--- config.mk ---
export PLATFORM = asap7
export DESIGN_NAME = psk_modulator
export DESIGN_NICKNAME = d
export VERILOG_FILES = /design/src/rtl/psk_pkg.sv /design/src/rtl/psk_phase_select.sv /design/src/rtl/psk_modulator.sv
export SDC_FILE = /design/constraint.sdc
export NUM_CORES = 1
export LEC_CHECK = 0
export ABC_CLOCK_PERIOD_IN_PS = 390
export BUFFER_PORTS_ARGS = -buffer_cell BUFx3_ASAP7_75t_R
export CAP_MARGIN = 15
export CORE_MARGIN = 1.5
export CORE_UTILIZATION = 44
export CORNER = TC
export DETAILED_ROUTE_END_ITERATION = 8
export MAX_ROUTING_LAYER = M5
export PLACE_DENSITY_LB_ADDON = 0.12
export SETUP_SLACK_MARGIN = 20.0
export SYNTH_ARGS = -nofsm -noshare
export SYNTH_HDL_FRONTEND = slang
export SYNTH_SLANG_ARGS = --single-unit
--- constraint.sdc ---
# times in ps, capacitances in fF
create_clock -name sychronizer -period 390 [get_ports sychronizer]
set_clock_uncertainty 5 [all_clocks]
set_input_delay 39 -clock sychronizer [delete_from_list [all_inputs] [get_ports sychronizer]]
set_output_delay 39 -clock sychronizer [all_outputs]
set_load 1 [all_outputs]
--- src/rtl/psk_pkg.sv ---
// Shared types and the symbol-to-phase Gray mapping for the BPSK/QPSK modulator.
package psk_pkg;

  typedef enum logic {
    MODE_BPSK = 1'b0,
    MODE_QPSK = 1'b1
  } mode_e;

  typedef enum logic {
    ST_IDLE = 1'b0,
    ST_SEND = 1'b1
  } state_e;

  typedef logic [1:0] phase_t;

  localparam phase_t PH_0   = 2'd0;
  localparam phase_t PH_90  = 2'd1;
  localparam phase_t PH_180 = 2'd2;
  localparam phase_t PH_270 = 2'd3;

  // BPSK uses sym[0] only; QPSK sym[1] is the first bit received.
  function automatic phase_t sym_to_phase(input mode_e m, input logic [1:0] sym);
    phase_t ph;
    if (m == MODE_BPSK) begin
      ph = sym[0] ? PH_0 : PH_180;
    end else begin
      case (sym)
        2'b00:   ph = PH_0;
        2'b01:   ph = PH_90;
        2'b11:   ph = PH_180;
        2'b10:   ph = PH_270;
        default: ph = PH_0;
      endcase
    end
    return ph;
  endfunction

endpackage

--- src/rtl/psk_phase_select.sv ---
// Picks +I, +Q, -I or -Q for a phase code; negation saturates the most negative code.
module psk_phase_select
  import psk_pkg::*;
#(
  parameter int WIDTH = 12
) (
  input  logic [WIDTH-1:0] i_i,
  input  logic [WIDTH-1:0] q_i,
  input  phase_t           phase_i,
  output logic [WIDTH-1:0] sample_o
);

  localparam logic [WIDTH-1:0] MOST_NEG = {1'b1, {(WIDTH-1){1'b0}}};
  localparam logic [WIDTH-1:0] MOST_POS = {1'b0, {(WIDTH-1){1'b1}}};

  function automatic logic [WIDTH-1:0] sat_neg(input logic [WIDTH-1:0] x);
    logic [WIDTH-1:0] r;
    if (x == MOST_NEG) begin
      r = MOST_POS;
    end else begin
      r = (~x) + {{(WIDTH-1){1'b0}}, 1'b1};
    end
    return r;
  endfunction

  always_comb begin
    sample_o = i_i;
    case (phase_i)
      PH_0:    sample_o = i_i;
      PH_90:   sample_o = q_i;
      PH_180:  sample_o = sat_neg(i_i);
      PH_270:  sample_o = sat_neg(q_i);
      default: sample_o = i_i;
    endcase
  end

endmodule

--- src/rtl/psk_modulator.sv ---
// BPSK/QPSK modulator: serial bit collector, IDLE/SEND symbol FSM with per-symbol
// sample counter, and a registered output stage fed by a registered carrier.
module psk_modulator
  import psk_pkg::*;
#(
  parameter int WIDTH = 12,
  parameter int SPS   = 8
) (
  input  logic             sychronizer,
  input  logic             reset_n,
  input  logic [WIDTH-1:0] carrier_i,
  input  logic [WIDTH-1:0] carrier_q,
  input  logic             mode,
  input  logic             bit_in,
  input  logic             bit_valid,
  output logic             bit_ready,
  output logic [WIDTH-1:0] signal_out,
  output logic             sym_strobe,
  output logic             active,
  output logic             underrun
);

  localparam int CW = $clog2(SPS);
  localparam logic [CW-1:0] CTR_LAST = CW'(SPS - 1);

  logic             rel_q;
  logic [1:0]       buf_q, buf_d;
  logic [1:0]       cnt_q, cnt_d;
  mode_e            bmode_q, bmode_d;
  state_e           state_q, state_d;
  logic [1:0]       sym_q, sym_d;
  mode_e            smode_q, smode_d;
  logic [CW-1:0]    ctr_q, ctr_d;
  logic             urp_q, urp_d;
  logic [WIDTH-1:0] ci_q, cq_q;
  logic [WIDTH-1:0] sig_q, sig_d;
  logic             strobe_q, strobe_d;
  logic             active_q, active_d;
  logic             underrun_q;

  logic [1:0]       k_s;
  logic             full_s;
  logic             accept_s;
  logic             last_s;
  logic             load_s;
  logic [WIDTH-1:0] sel_s;

  assign k_s       = (bmode_q == MODE_QPSK) ? 2'd2 : 2'd1;
  assign full_s    = (cnt_q == k_s);
  assign bit_ready = rel_q & ~full_s;
  assign accept_s  = bit_valid & bit_ready;
  assign last_s    = (ctr_q == CTR_LAST);
  assign load_s    = full_s & ((state_q == ST_IDLE) | last_s);

  // A load empties the buffer first, so a bit accepted in the same cycle starts a fresh symbol.
  always_comb begin
    buf_d   = load_s ? 2'b00 : buf_q;
    cnt_d   = load_s ? 2'd0 : cnt_q;
    bmode_d = bmode_q;
    if (accept_s) begin
      if (cnt_d == 2'd0) begin
        bmode_d = mode_e'(mode);
        buf_d   = {1'b0, bit_in};
        cnt_d   = 2'd1;
      end else begin
        buf_d = {buf_d[0], bit_in};
        cnt_d = cnt_d + 2'd1;
      end
    end else begin
      bmode_d = bmode_q;
    end
  end

  always_comb begin
    state_d = state_q;
    sym_d   = sym_q;
    smode_d = smode_q;
    ctr_d   = ctr_q;
    urp_d   = 1'b0;
    case (state_q)
      ST_IDLE: begin
        ctr_d = '0;
        if (load_s) begin
          state_d = ST_SEND;
          sym_d   = buf_q;
          smode_d = bmode_q;
        end else begin
          state_d = ST_IDLE;
        end
      end
      ST_SEND: begin
        if (!last_s) begin
          ctr_d = ctr_q + CW'(1);
        end else if (full_s) begin
          sym_d   = buf_q;
          smode_d = bmode_q;
          ctr_d   = '0;
        end else begin
          state_d = ST_IDLE;
          ctr_d   = '0;
          urp_d   = 1'b1;
        end
      end
      default: begin
        state_d = ST_IDLE;
        ctr_d   = '0;
      end
    endcase
  end

  psk_phase_select #(.WIDTH(WIDTH)) u_sel (
    .i_i      (ci_q),
    .q_i      (cq_q),
    .phase_i  (sym_to_phase(smode_q, sym_q)),
    .sample_o (sel_s)
  );

  always_comb begin
    sig_d    = '0;
    strobe_d = 1'b0;
    active_d = 1'b0;
    if (state_q == ST_SEND) begin
      sig_d    = sel_s;
      strobe_d = (ctr_q == '0);
      active_d = 1'b1;
    end else begin
      sig_d    = '0;
    end
  end

  always_ff @(posedge sychronizer or negedge reset_n) begin
    if (!reset_n) begin
      rel_q   <= 1'b0;
      buf_q   <= 2'b00;
      cnt_q   <= 2'd0;
      bmode_q <= MODE_BPSK;
      state_q <= ST_IDLE;
      sym_q   <= 2'b00;
      smode_q <= MODE_BPSK;
      ctr_q   <= '0;
      urp_q   <= 1'b0;
    end else begin
      rel_q   <= 1'b1;
      buf_q   <= buf_d;
      cnt_q   <= cnt_d;
      bmode_q <= bmode_d;
      state_q <= state_d;
      sym_q   <= sym_d;
      smode_q <= smode_d;
      ctr_q   <= ctr_d;
      urp_q   <= urp_d;
    end
  end

  // Carrier is registered alongside the FSM so the output stage sees a matching pair.
  always_ff @(posedge sychronizer or negedge reset_n) begin
    if (!reset_n) begin
      ci_q       <= '0;
      cq_q       <= '0;
      sig_q      <= '0;
      strobe_q   <= 1'b0;
      active_q   <= 1'b0;
      underrun_q <= 1'b0;
    end else begin
      ci_q       <= carrier_i;
      cq_q       <= carrier_q;
      sig_q      <= sig_d;
      strobe_q   <= strobe_d;
      active_q   <= active_d;
      underrun_q <= urp_q;
    end
  end

  assign signal_out = sig_q;
  assign sym_strobe = strobe_q;
  assign active     = active_q;
  assign underrun   = underrun_q;

endmodule

# ---- Word-level counts from Yosys, hierarchy flattened
# Cells that the tools add are included.
dict set report word_totals {
  reg_bits 53
  inputBits 29
  out_inout_bits 16
  word_cells 81
}
dict set report op_classes {
  addsub 4
  n_eq_ne 13
  muxes 33
  bitwise_logic 8
  n_reduce_logical 7
}
# operator count
set ops {}
lappend ops {{12-bit case mux with 4 select lines} 1}
lappend ops {{12-bit two-way mux} 3}
lappend ops {{12-bit by 1-bit adder with 12-bit output (second input constant)} 2}
lappend ops {{12-bit equality test (second input constant)} 2}
lappend ops {{2-bit two-way mux} 12}
lappend ops {{12-bit inverter} 2}
lappend ops {{1-bit two-way mux} 11}
lappend ops {{2-bit equality test (second input constant)} 4}
lappend ops {{2-bit case mux with 4 select lines} 1}
lappend ops {{2-bit zero test} 3}
lappend ops {{3-bit case mux with 2 select lines} 1}
lappend ops {{2-bit by 1-bit equality test with 1-bit output (second input constant)} 2}
lappend ops {{2-bit by 1-bit inequality test with 1-bit output (second input constant)} 2}
lappend ops {{1-bit case mux with 2 select lines} 2}
lappend ops {{2-bit case mux with 2 select lines} 1}
lappend ops {{3-bit by 1-bit adder with 3-bit output (second input constant)} 1}
lappend ops {{1-bit AND} 3}
lappend ops {{3-bit equality test (second input constant)} 1}
lappend ops {{3-bit zero test} 1}
lappend ops {{3-bit two-way mux} 1}
lappend ops {{3-bit AND reduction} 1}
lappend ops {{2-bit by 1-bit adder with 2-bit output (second input constant)} 1}
lappend ops {{2-bit equality test} 1}
lappend ops {{2-bit inequality test (second input constant)} 1}
lappend ops {{4 further kinds} 5}

# ---- Longest topological paths before layout
# Gate-level depths: netlist (run 1).
dict set report logic_depth {
  depth_word 7
  depth_mapped 7
  depth_no_buf 5
}

# ---- Hierarchy
# From an unflattened synthesis (run 1), not the netlist that was laid out.
dict set report hier_totals {
  cells_unflattened 310
  hier_area_um2 42.092
}
# mod n_inst cells_each area_each_um2 seq_area_each_um2
set by_module_without_submodules {}
lappend by_module_without_submodules {psk_modulator 1 162 28.577 20.091}
lappend by_module_without_submodules {psk_phase_select 1 148 13.516 0.000}

# ---- Worst setup path before layout (run 1)
# No wires, ideal clock.
dict set report synth_timing {
  path_kind {register to register}
  startpoint {register ci_q[1]}
  endpoint {register sig_q[0], in the netlist signal_out[0]}
  setup_ps 28.5
  arrival_time_ps 268.7
  required_ps 356.5
  setup_slack_ps 87.8
  stages_incl_launch_ff 7
  path_buffers 1
  synth_period_minus_slack_ps 302.2
  path_cell_list {DFFASRHQNx1 AND4x1 BUFx2 AND4x1 NAND3x1 OA211x2 NOR3x1}
}
dict set report synth_via {
  elab_chain_cells 4
}
# item line
set synth_lines {}
lappend synth_lines {{from (decl)} psk_modulator.sv:35} ;# logic [WIDTH-1:0] ci_q, cq_q;
lappend synth_lines {{from (signal assigned)} psk_modulator.sv:165} ;# ci_q <= carrier_i;
lappend synth_lines {{12-bit equality test} psk_phase_select.sv:18} ;# if (x == MOST_NEG) begin
lappend synth_lines {{12-bit two-way mux} psk_phase_select.sv:18}
lappend synth_lines {{12-bit case mux with 4 select lines} psk_phase_select.sv:28} ;# case (phase_i)
lappend synth_lines {{12-bit two-way mux} psk_modulator.sv:122} ;# if (state_q == ST_SEND) begin
lappend synth_lines {{named net sig_d[0]} psk_modulator.sv:36} ;# logic [WIDTH-1:0] sig_q, sig_d;
lappend synth_lines {{to (signal assigned)} psk_modulator.sv:167} ;# sig_q <= sig_d;
lappend synth_lines {{to (decl)} psk_modulator.sv:36}
# The timed path passes the listed nets, and every way through them passes these cells.
# A chain may end at the register's enable or synchronous reset.

# ---- Worst setup path after layout (run 1)
dict set report layout_timing {
  startpoint {register cq_q[0]}
  endpoint {register sig_q[9], in the netlist signal_out[9]}
}
dict set report layout_via {
  elab_chain_cells 5
  elab_cells_between_ends 6
  cone_classes {add/sub (1); eq/ne (1); mux (3); bitwise (1)}
}
# item line
set layout_lines {}
lappend layout_lines {{from (decl)} psk_modulator.sv:35}
lappend layout_lines {{from (signal assigned)} psk_modulator.sv:166} ;# cq_q <= carrier_q;
lappend layout_lines {{12-bit inverter} psk_phase_select.sv:21} ;# r = (~x) + {{(WIDTH-1){1'b0}}, 1'b1};
lappend layout_lines {{12-bit by 1-bit adder with 12-bit output} psk_phase_select.sv:21}
lappend layout_lines {{12-bit two-way mux *} psk_phase_select.sv:18}
lappend layout_lines {{12-bit case mux with 4 select lines *} psk_phase_select.sv:28}
lappend layout_lines {{12-bit two-way mux *} psk_modulator.sv:122}
lappend layout_lines {{named net sig_d[9]} psk_modulator.sv:36}
# The timed path passes the listed nets; every way through them passes the cells marked *.

==> results of run 1 <==
==> final cells by class <==
type,count,area (um2),share of cell area [%]
multi-input cells,169,19.0,34.1
well taps,70,2.04,3.66
flip-flops and latches,53,20.1,36.0
clock buffers,8,0.919,1.65
tie cells,54,2.36,4.24
repair buffers,124,9.74,17.5
inverters,36,1.59,2.85
==> kinds of logic after synthesis <==
| group | after synthesis | share of synthesized area (%) |
|---|---|---|
| AO/OA/AOI/OAI | 70 | 20.5 |
| other | 1 | 0.105 |
| flip-flops | 53 | 48.2 |
| buffers and inverters | 48 | 6.12 |
| XOR/XNOR | 13 | 5.00 |
| AND/OR/NAND/NOR | 86 | 20.1 |
==> registers in the layout, summed over array words and instances, names as in the netlist <==
| signal | count |
|---|---|
| active | 1 |
| signal_out | 12 |
| ci_q | 12 |
| bmode_q | 1 |
| cnt_q | 2 |
| cq_q | 12 |
| smode_q | 1 |
| buf_q | 2 |
| state_q | 1 |
| urp_q | 1 |
| ctr_q | 3 |
| underrun | 1 |
| rel_q | 1 |
| sym_strobe | 1 |
| sym_q | 2 |
==> synth_stat cells (all sizes together) (4+ instances only) <==
cell type / number
AND4: 7
NOR2: 8
INV: 36
AND3: 20
OA211: 10
OA21: 7
DFFASRHQN: 53
BUF: 12
OA22: 4
OAI21: 10
AOI21: 14
XNOR2: 11
AND2: 11
NAND2: 13
OR2: 5
OR3: 12
AO21: 14
==> per-layer routing <==
metal / vias to the layer above / global-route usage (%)
M3: 137 / 11.8
M6: 0 / -
M7: - / -
M1: 1218 / -
M5: 0 / 1.70
M2: 1659 / 13.4
M4: 29 / 1.94
==> final timing paths <==
check	startpoint	to	slack, ps	cells after the start
max	cq_q[0]	signal_out[9]	39	5
min	mode	bmode_q	4	3
max reg2reg	cq_q[0]	signal_out[9]	39	5
min reg2reg	urp_q	underrun	41	1
max in group asynchronous	reset_n	signal_out[8]	328	2
min in group asynchronous	reset_n	rel_q	6	2
==> cells in the final DEF (no fill, tap or decap), types with 6 or more instances in the layout <==
cell type	synthesis	routed
BUFx3	1	48
AND3x1	19	19
OAI21x1	10	10
AND4x1	6	6
AO21x1	14	14
NOR2x1	8	8
AND2x2	11	11
OA211x2	10	10
TIEHIx1	1	54
AOI21x1	14	14
XNOR2x2	11	11
OA21x2	7	7
NAND2x1	12	12
DFFASRHQNx1	53	53
BUFx2	10	81
INVx1	35	35
OR3x1	12	12
==> repair_timing <==
item	in CTS	in global routing
hold endpoints to repair	66	2
gates resized for setup	0	0
hold buffers	74	2
==> power by group <==
group	switching [mW]	internal, mW
registers	0.0304	0.199
clock network	0.0471	0.0410
logic	0.163	0.179
==> worst register-to-register path, delay by kind of cell (launching register included) <==
family / cells / stage delay (ps)
compound gates: 2 / 81
simple gates: 3 / 160
flops: 1 / 85
==> through the flow <==
stage | std cells | hold WS, ps | total power, mW | utilization (%) | cell area, um2
after floorplan | 324 | 12.8 | 0.498 | - | 44.0
after global placement | 430 | 38.0 | 0.564 | 53.7 | 49.3
after detailed placement | 430 | 38.1 | 0.567 | 53.7 | 49.3
after CTS | 512 | 0.189 | 0.665 | 60.5 | 55.6
after global routing | 514 | 0.207 | 0.689 | 60.7 | 55.7
final | 514 | 3.84 | 0.660 | 60.7 | 55.7
==> out/qor.csv, run 1 <==
metric,value,unit
Die ar.,162,um2
Pleak,36.7,nW
FP Rows,35,
RePlAce Congestion,0.585,
Layout area overhead,33.7,%
ANT nets after route,0,
VDD IR max,3.91,mV
Synth area leaders,"DFFASRHQNx1 (48%), XNOR2x2 (4.2%), AND3x1 (4.0%)",
largest net degree at the start of global routing,54,
top sig layer,M5,
actual slew at the worst max-slew pin,161,ps
"Distinct cells, synth",38,
"area leader, netlist",DFFASRHQNx1,
# DRC,0,
Synth Flop Type,DFFASRHQNx1,
Slew HR,49.6,%
vias,3043,
Die Ht,12.7,um
DRT M2 WL,303,um
I/O pin count,45,
syn_area_per_cell,0.154,um2
family with the most delay on the worst path,simple AND/OR/NAND/NOR gates,
Post-Synthesis Cells,271,
status,"complete, no violations",
clk buf depth,2,
Root Driver,BUFx2,
Critical Path AT,384,ps
port bufs,44,
Peak Freq,2.85,GHz
first-pass GRT wire length,1310,um
Fin. Hold Viols,0,
CTS tree,built,
WS Path Type,reg -> reg,
final worst slack,38.6,ps
Slew Limit Fails,0,
Synth top area share,48.2,%
Worst Path Required,422,ps
Post-synth ARST share,100,%
"Clk Latency, worst-skew pair",58,ps
Mapped Area,41.7,um2
Sink Count,53,
pre-CTS WS,46.4,ps
H-tree Lvls,2,
Setup crit start kind,register,
total grt overflow,0,
register bit total from synthesis,53,
Tmin final,351,ps
DRT iter0 DRCs,81,
share of cells above drive strength 1,43.0,%
Fillers,510,
vias in the first global route,2848,
final setup violation count,0,
"Net count, final",472,
core area,91.9,um2
worst-path cell chain,AND5x2 > NAND2x2 > OR5x1 > OA211x2 > AOI221x1,
WL final,770,um
max incr delay on CP,85,ps
crit-path max FO,10,
M3 Wirelength,375,um
dpl hpwl,559,um
yosys warns,1,
Cell Pwr Density,11800,nW/um2
M4 WL post-DR,64,um
width of the die,12.7,um
Initial Util,45.4,%
Overall Global Routing Usage,7.72,%
Worst Path Buf+Inv,0,
Pre-Repair DR Iteration Count,4,
# diodes,0,
Inserted Clock Buffers,5,
Vias/cell,5.92,
unrepaired setup endpoints after global routing,no,
max cap viols,0,
period utilization,90.1,%
clock-pin slew on the worst setup and hold paths,45,ps
sequential area share after synthesis,48.2,%
Fin Setup TNS,0,ps
Worst setup EP type,register,
# Post-CTS Setup Buffers,0,
DR WL/cell,1.50,um
Hold WC Path Type,in -> reg,
CP max stage cell,DFFASRHQNx1,
No activity file was read; power rests on OpenSTA's default activity.
==> inputs of run 2 (changes only) <==
--- a/config.mk
+++ b/config.mk
@@ -9,7 +9,7 @@
 export BUFFER_PORTS_ARGS = -buffer_cell BUFx3_ASAP7_75t_R
 export CAP_MARGIN = 15
 export CORE_MARGIN = 1.5
-export CORE_UTILIZATION = 44
+export CORE_UTILIZATION = 50
 export CORNER = TC
 export DETAILED_ROUTE_END_ITERATION = 8
 export MAX_ROUTING_LAYER = M5
==> out/qor.csv, run 2 (same netlist as run 1, synthesis figures left out) <==
metric,value,unit
"commonest non-fill, non-tap cell in the layout",BUFx2,
RePlAce Congestion,0.592,
unrepaired setup endpoints after global routing,no,
Critical Path AT,385,ps
first-pass GRT wire length,1280,um
# diodes,0,
DR WL/cell,1.47,um
crit-path max FO,10,
Initial Util,51.6,%
Worst setup EP type,register,
WL final,752,um
share of cells above drive strength 1,43.1,%
CP max stage cell,DFFASRHQNx1,
WHS,6.92,ps
Slew Limit Fails,0,
"Clk Latency, worst-skew pair",59,ps
Inserted Clock Buffers,5,
R2R Setup Slk,40,ps
VDD IR max,3.42,mV
Fin Setup TNS,0,ps
final setup violation count,0,
Overall Global Routing Usage,8.23,%
Worst Path Required,424,ps
Peak Freq,2.85,GHz
WS Path Type,reg -> reg,
Die Ht,12.1,um
Tmin final,350,ps
reg2reg end,signal_out[9],
Fin. Hold Viols,0,
Cell Pwr Density,11600,nW/um2
actual slew at the worst max-slew pin,155,ps
core area,80.8,um2
DRT iter0 DRCs,93,
"Net count, final",473,
max incr delay on CP,87,ps
final worst slack,39.5,ps
period utilization,89.9,%
dpl hpwl,523,um
Pre-Repair DR Iteration Count,4,
FP Rows,33,
Slew HR,51.5,%
I/O pin count,45,
total grt overflow,0,
clock-pin slew on the worst setup and hold paths,45,ps
Vias/cell,5.95,
Setup crit start kind,register,
port bufs,44,
Layout area overhead,33.1,%
# DRC,0,
Pleak,36.3,nW
Die ar.,147,um2
width of the die,12.1,um
pre-CTS WS,47.0,ps
most frequent cells in the layout,"BUFx2 (83), TIEHIx1 (54), DFFASRHQNx1 (53)",
post-CTS sizing,0,
worst-path cell chain,AND5x2 > NAND2x2 > OR5x1 > OA211x2 > AOI221x1,
Sink Count,53,
Reg2Reg Depth,5,
Final Cell Area,55.5,um2
status,"complete, no violations",
clk buf depth,2,
largest net degree at the start of global routing,54,
vias,3043,
CTS tree,built,
ANT nets after route,0,
H-tree Lvls,2,
Hold WC Path Type,in -> async,
max cap viols,0,
vias in the first global route,2849,
Area after DPL,49.2,um2
R2R Path Start,cq_q[0],
Root Driver,BUFx2,
[run 2: changes by cell type in the layout (fill, tap and decap cells not counted), sizes merged]
cell,before,now
INV,36,37
[run 2: layout make-up]
cell class | count | area [um2]
clock buffer | 7 | 0.612
clock inverter | 1 | 0.0729
fill | 441 | 25.4
inverter | 36 | 1.59
multi-input combinational | 169 | 19.0
sequential | 53 | 20.1
tap | 66 | 1.92
tie | 54 | 2.36
timing repair buffer | 125 | 9.81
[run 2: power by group]
group          switching, mW  internal, mW  total (mW)
logic                  0.160         0.180       0.339
registers             0.0325         0.199       0.232
clock network         0.0488        0.0253      0.0741
total                  0.241         0.404       0.645
[run 2: through the flow]
step | power (mW) | utilization (%) | cells
2_1_floorplan | 0.498 | - | 324
3_3_place_gp | 0.563 | 60.8 | 426
3_5_place_dp | 0.564 | 60.8 | 426
4_1_cts | 0.645 | 67.7 | 501
5_1_grt | 0.672 | 68.6 | 511
6_report | 0.645 | 68.6 | 511
[run 2: per-layer routing]
metal | track usage [%] | routed length (um) | vias up
M7 | - | 0 | -
M6 | - | 0 | 0
M5 | 2.04 | 25 | 0
M4 | 1.87 | 74 | 27
M3 | 12.6 | 363 | 166
M2 | 14.4 | 288 | 1630
M1 | - | - | 1220
[run 2: repair_timing]
action	CTS	global route
hold buffers	67	10
setup buffers	0	0
hold endpoints to repair	76	10
endpoints found under the setup margin	0	0
[run 2: worst max-delay path by stage]
| stage | cells past startpoint | from | end | slack (ps) |
|---|---|---|---|---|
| global placement | 5 | cq_q[0] | signal_out[9] | 52 |
| detailed placement | 5 | cq_q[0] | signal_out[9] | 47 |
| floorplan | 6 | ci_q[1] | signal_out[0] | 88 |
| finish | 5 | cq_q[0] | signal_out[9] | 40 |
| global route | 5 | cq_q[0] | signal_out[9] | 29 |
| CTS | 5 | cq_q[0] | signal_out[9] | 40 |
[run 2: critical path: cells and delay by family, from the launching register on]
family / cells / cell delay, ps
flops: 1 / 87
compound gates: 2 / 78
simple gates: 3 / 159
==> inputs of run 3 (changes only) <==
==> constraint.sdc (replaced) <==
# times in ps, capacitances in fF
create_clock -name sychronizer -period 390 [get_ports sychronizer]
set_clock_uncertainty 5 [all_clocks]
set_input_delay 78 -clock sychronizer [delete_from_list [all_inputs] [get_ports sychronizer]]
set_output_delay 78 -clock sychronizer [all_outputs]
set_load 1 [all_outputs]
==> out/qor.csv, run 3 (same netlist as run 1, synthesis figures left out) <==
metric,value,unit
Cell Pwr Density,12600,nW/um2
Final Cell Area,50.3,um2
Slew Limit Fails,0,
# Post-CTS Setup Buffers,0,
Die Ht,12.1,um
post-CTS sizing,0,
max cap viols,0,
Vias/cell,6.21,
"Net count, final",402,
Fin Setup TNS,0,ps
Layout area overhead,20.6,%
Worst Path Required,423,ps
Pre-Repair DR Iteration Count,3,
# diodes,0,
pre-CTS WS,47.0,ps
status,"complete, no violations",
Hold WC Path Type,in -> reg,
most frequent cells in the layout,"TIEHIx1 (54), DFFASRHQNx1 (53), BUFx3 (48)",
dpl hpwl,523,um
largest net degree at the start of global routing,54,
VDD IR max,3.53,mV
Tmin final,351,ps
first-pass GRT wire length,1170,um
vias,2731,
FP Rows,33,
Fillers,455,
Root Driver,BUFx2,
Overall Global Routing Usage,7.65,%
WL final,690,um
period utilization,89.9,%
total power,631,uW
DRT iter0 DRCs,93,
actual slew at the worst max-slew pin,158,ps
H-tree Lvls,2,
Initial Util,51.6,%
clk buf depth,2,
total grt overflow,0,
Peak Freq,2.85,GHz
unrepaired setup endpoints after global routing,no,
Critical Path AT,384,ps
core area,80.8,um2
crit-path max FO,10,
"Cell Count, Final, Fillers Out",440,
Slew HR,50.7,%
"commonest non-fill, non-tap cell in the layout",TIEHIx1,
ANT nets after route,0,
share of cells above drive strength 1,32.4,%
Final Util,62.2,%
WS Path Type,reg -> reg,
Die ar.,147,um2
post-cts hold buffer count,0,
port bufs,44,
final setup violation count,0,
Fin. Hold Viols,0,
Worst setup EP type,register,
vias in the first global route,2526,
# DRC,0,
width of the die,12.1,um
Sink Count,53,
WHS,4.58,ps
final worst slack,39.2,ps
RePlAce Congestion,0.592,
clock-pin slew on the worst setup and hold paths,45,ps
Pleak,31.5,nW
"Clk Latency, worst-skew pair",58,ps
CTS tree,built,
Inserted Clock Buffers,5,
placed cells,426,
Area after DPL,49.2,um2
DR WL/cell,1.57,um
I/O pin count,45,
Setup crit start kind,register,
[run 3: cell count changes in the layout (fill, tap and decap cells not counted)]
cell   change
BUFx2     -71
[run 3: critical path, stage by stage, from the launching register on]
cell and delay [ps]:
DFFASRHQNx1 87, AND5x2 63, NAND2x2 16, OR5x1 81
OA211x2 62, AOI221x1 16
[run 3: final timing paths]
kind                       slack [ps]         start  cells past startpoint             to
min                                 5  carrier_i[9]                      1        ci_q[9]
max in group asynchronous         309       reset_n                      1        smode_q
max                                39       cq_q[0]                      5  signal_out[9]
min reg2reg                        39         urp_q                      1       underrun
max reg2reg                        39       cq_q[0]                      5  signal_out[9]
min in group asynchronous          32       reset_n                      1       ci_q[10]
[run 3: per-layer routing]
| metal | track usage, % | routed length (um) |
|---|---|---|
| M2 | 14.1 | 282 |
| M3 | 10.9 | 314 |
| M4 | 1.76 | 62 |
| M5 | 2.23 | 31 |
| M6 | - | 0 |
| M7 | - | 0 |
[run 3: power breakdown]
part | switching (mW) | internal (mW) | total, mW
Combinational | 0.156 | 0.171 | 0.326
Sequential | 0.0324 | 0.199 | 0.232
Clock | 0.0477 | 0.0253 | 0.0730
[run 3: cell type report]
cell class	count	area [um2]	share of cell area (%)
Clock buffer	7	0.612	1.22
Tap cell	66	1.92	3.83
Tie cell	54	2.36	4.70
Multi-Input combinational cell	169	19.0	37.8
Timing Repair Buffer	54	4.64	9.22
Inverter	36	1.59	3.16
Sequential cell	53	20.1	40.0
Clock inverter	1	0.0729	0.145
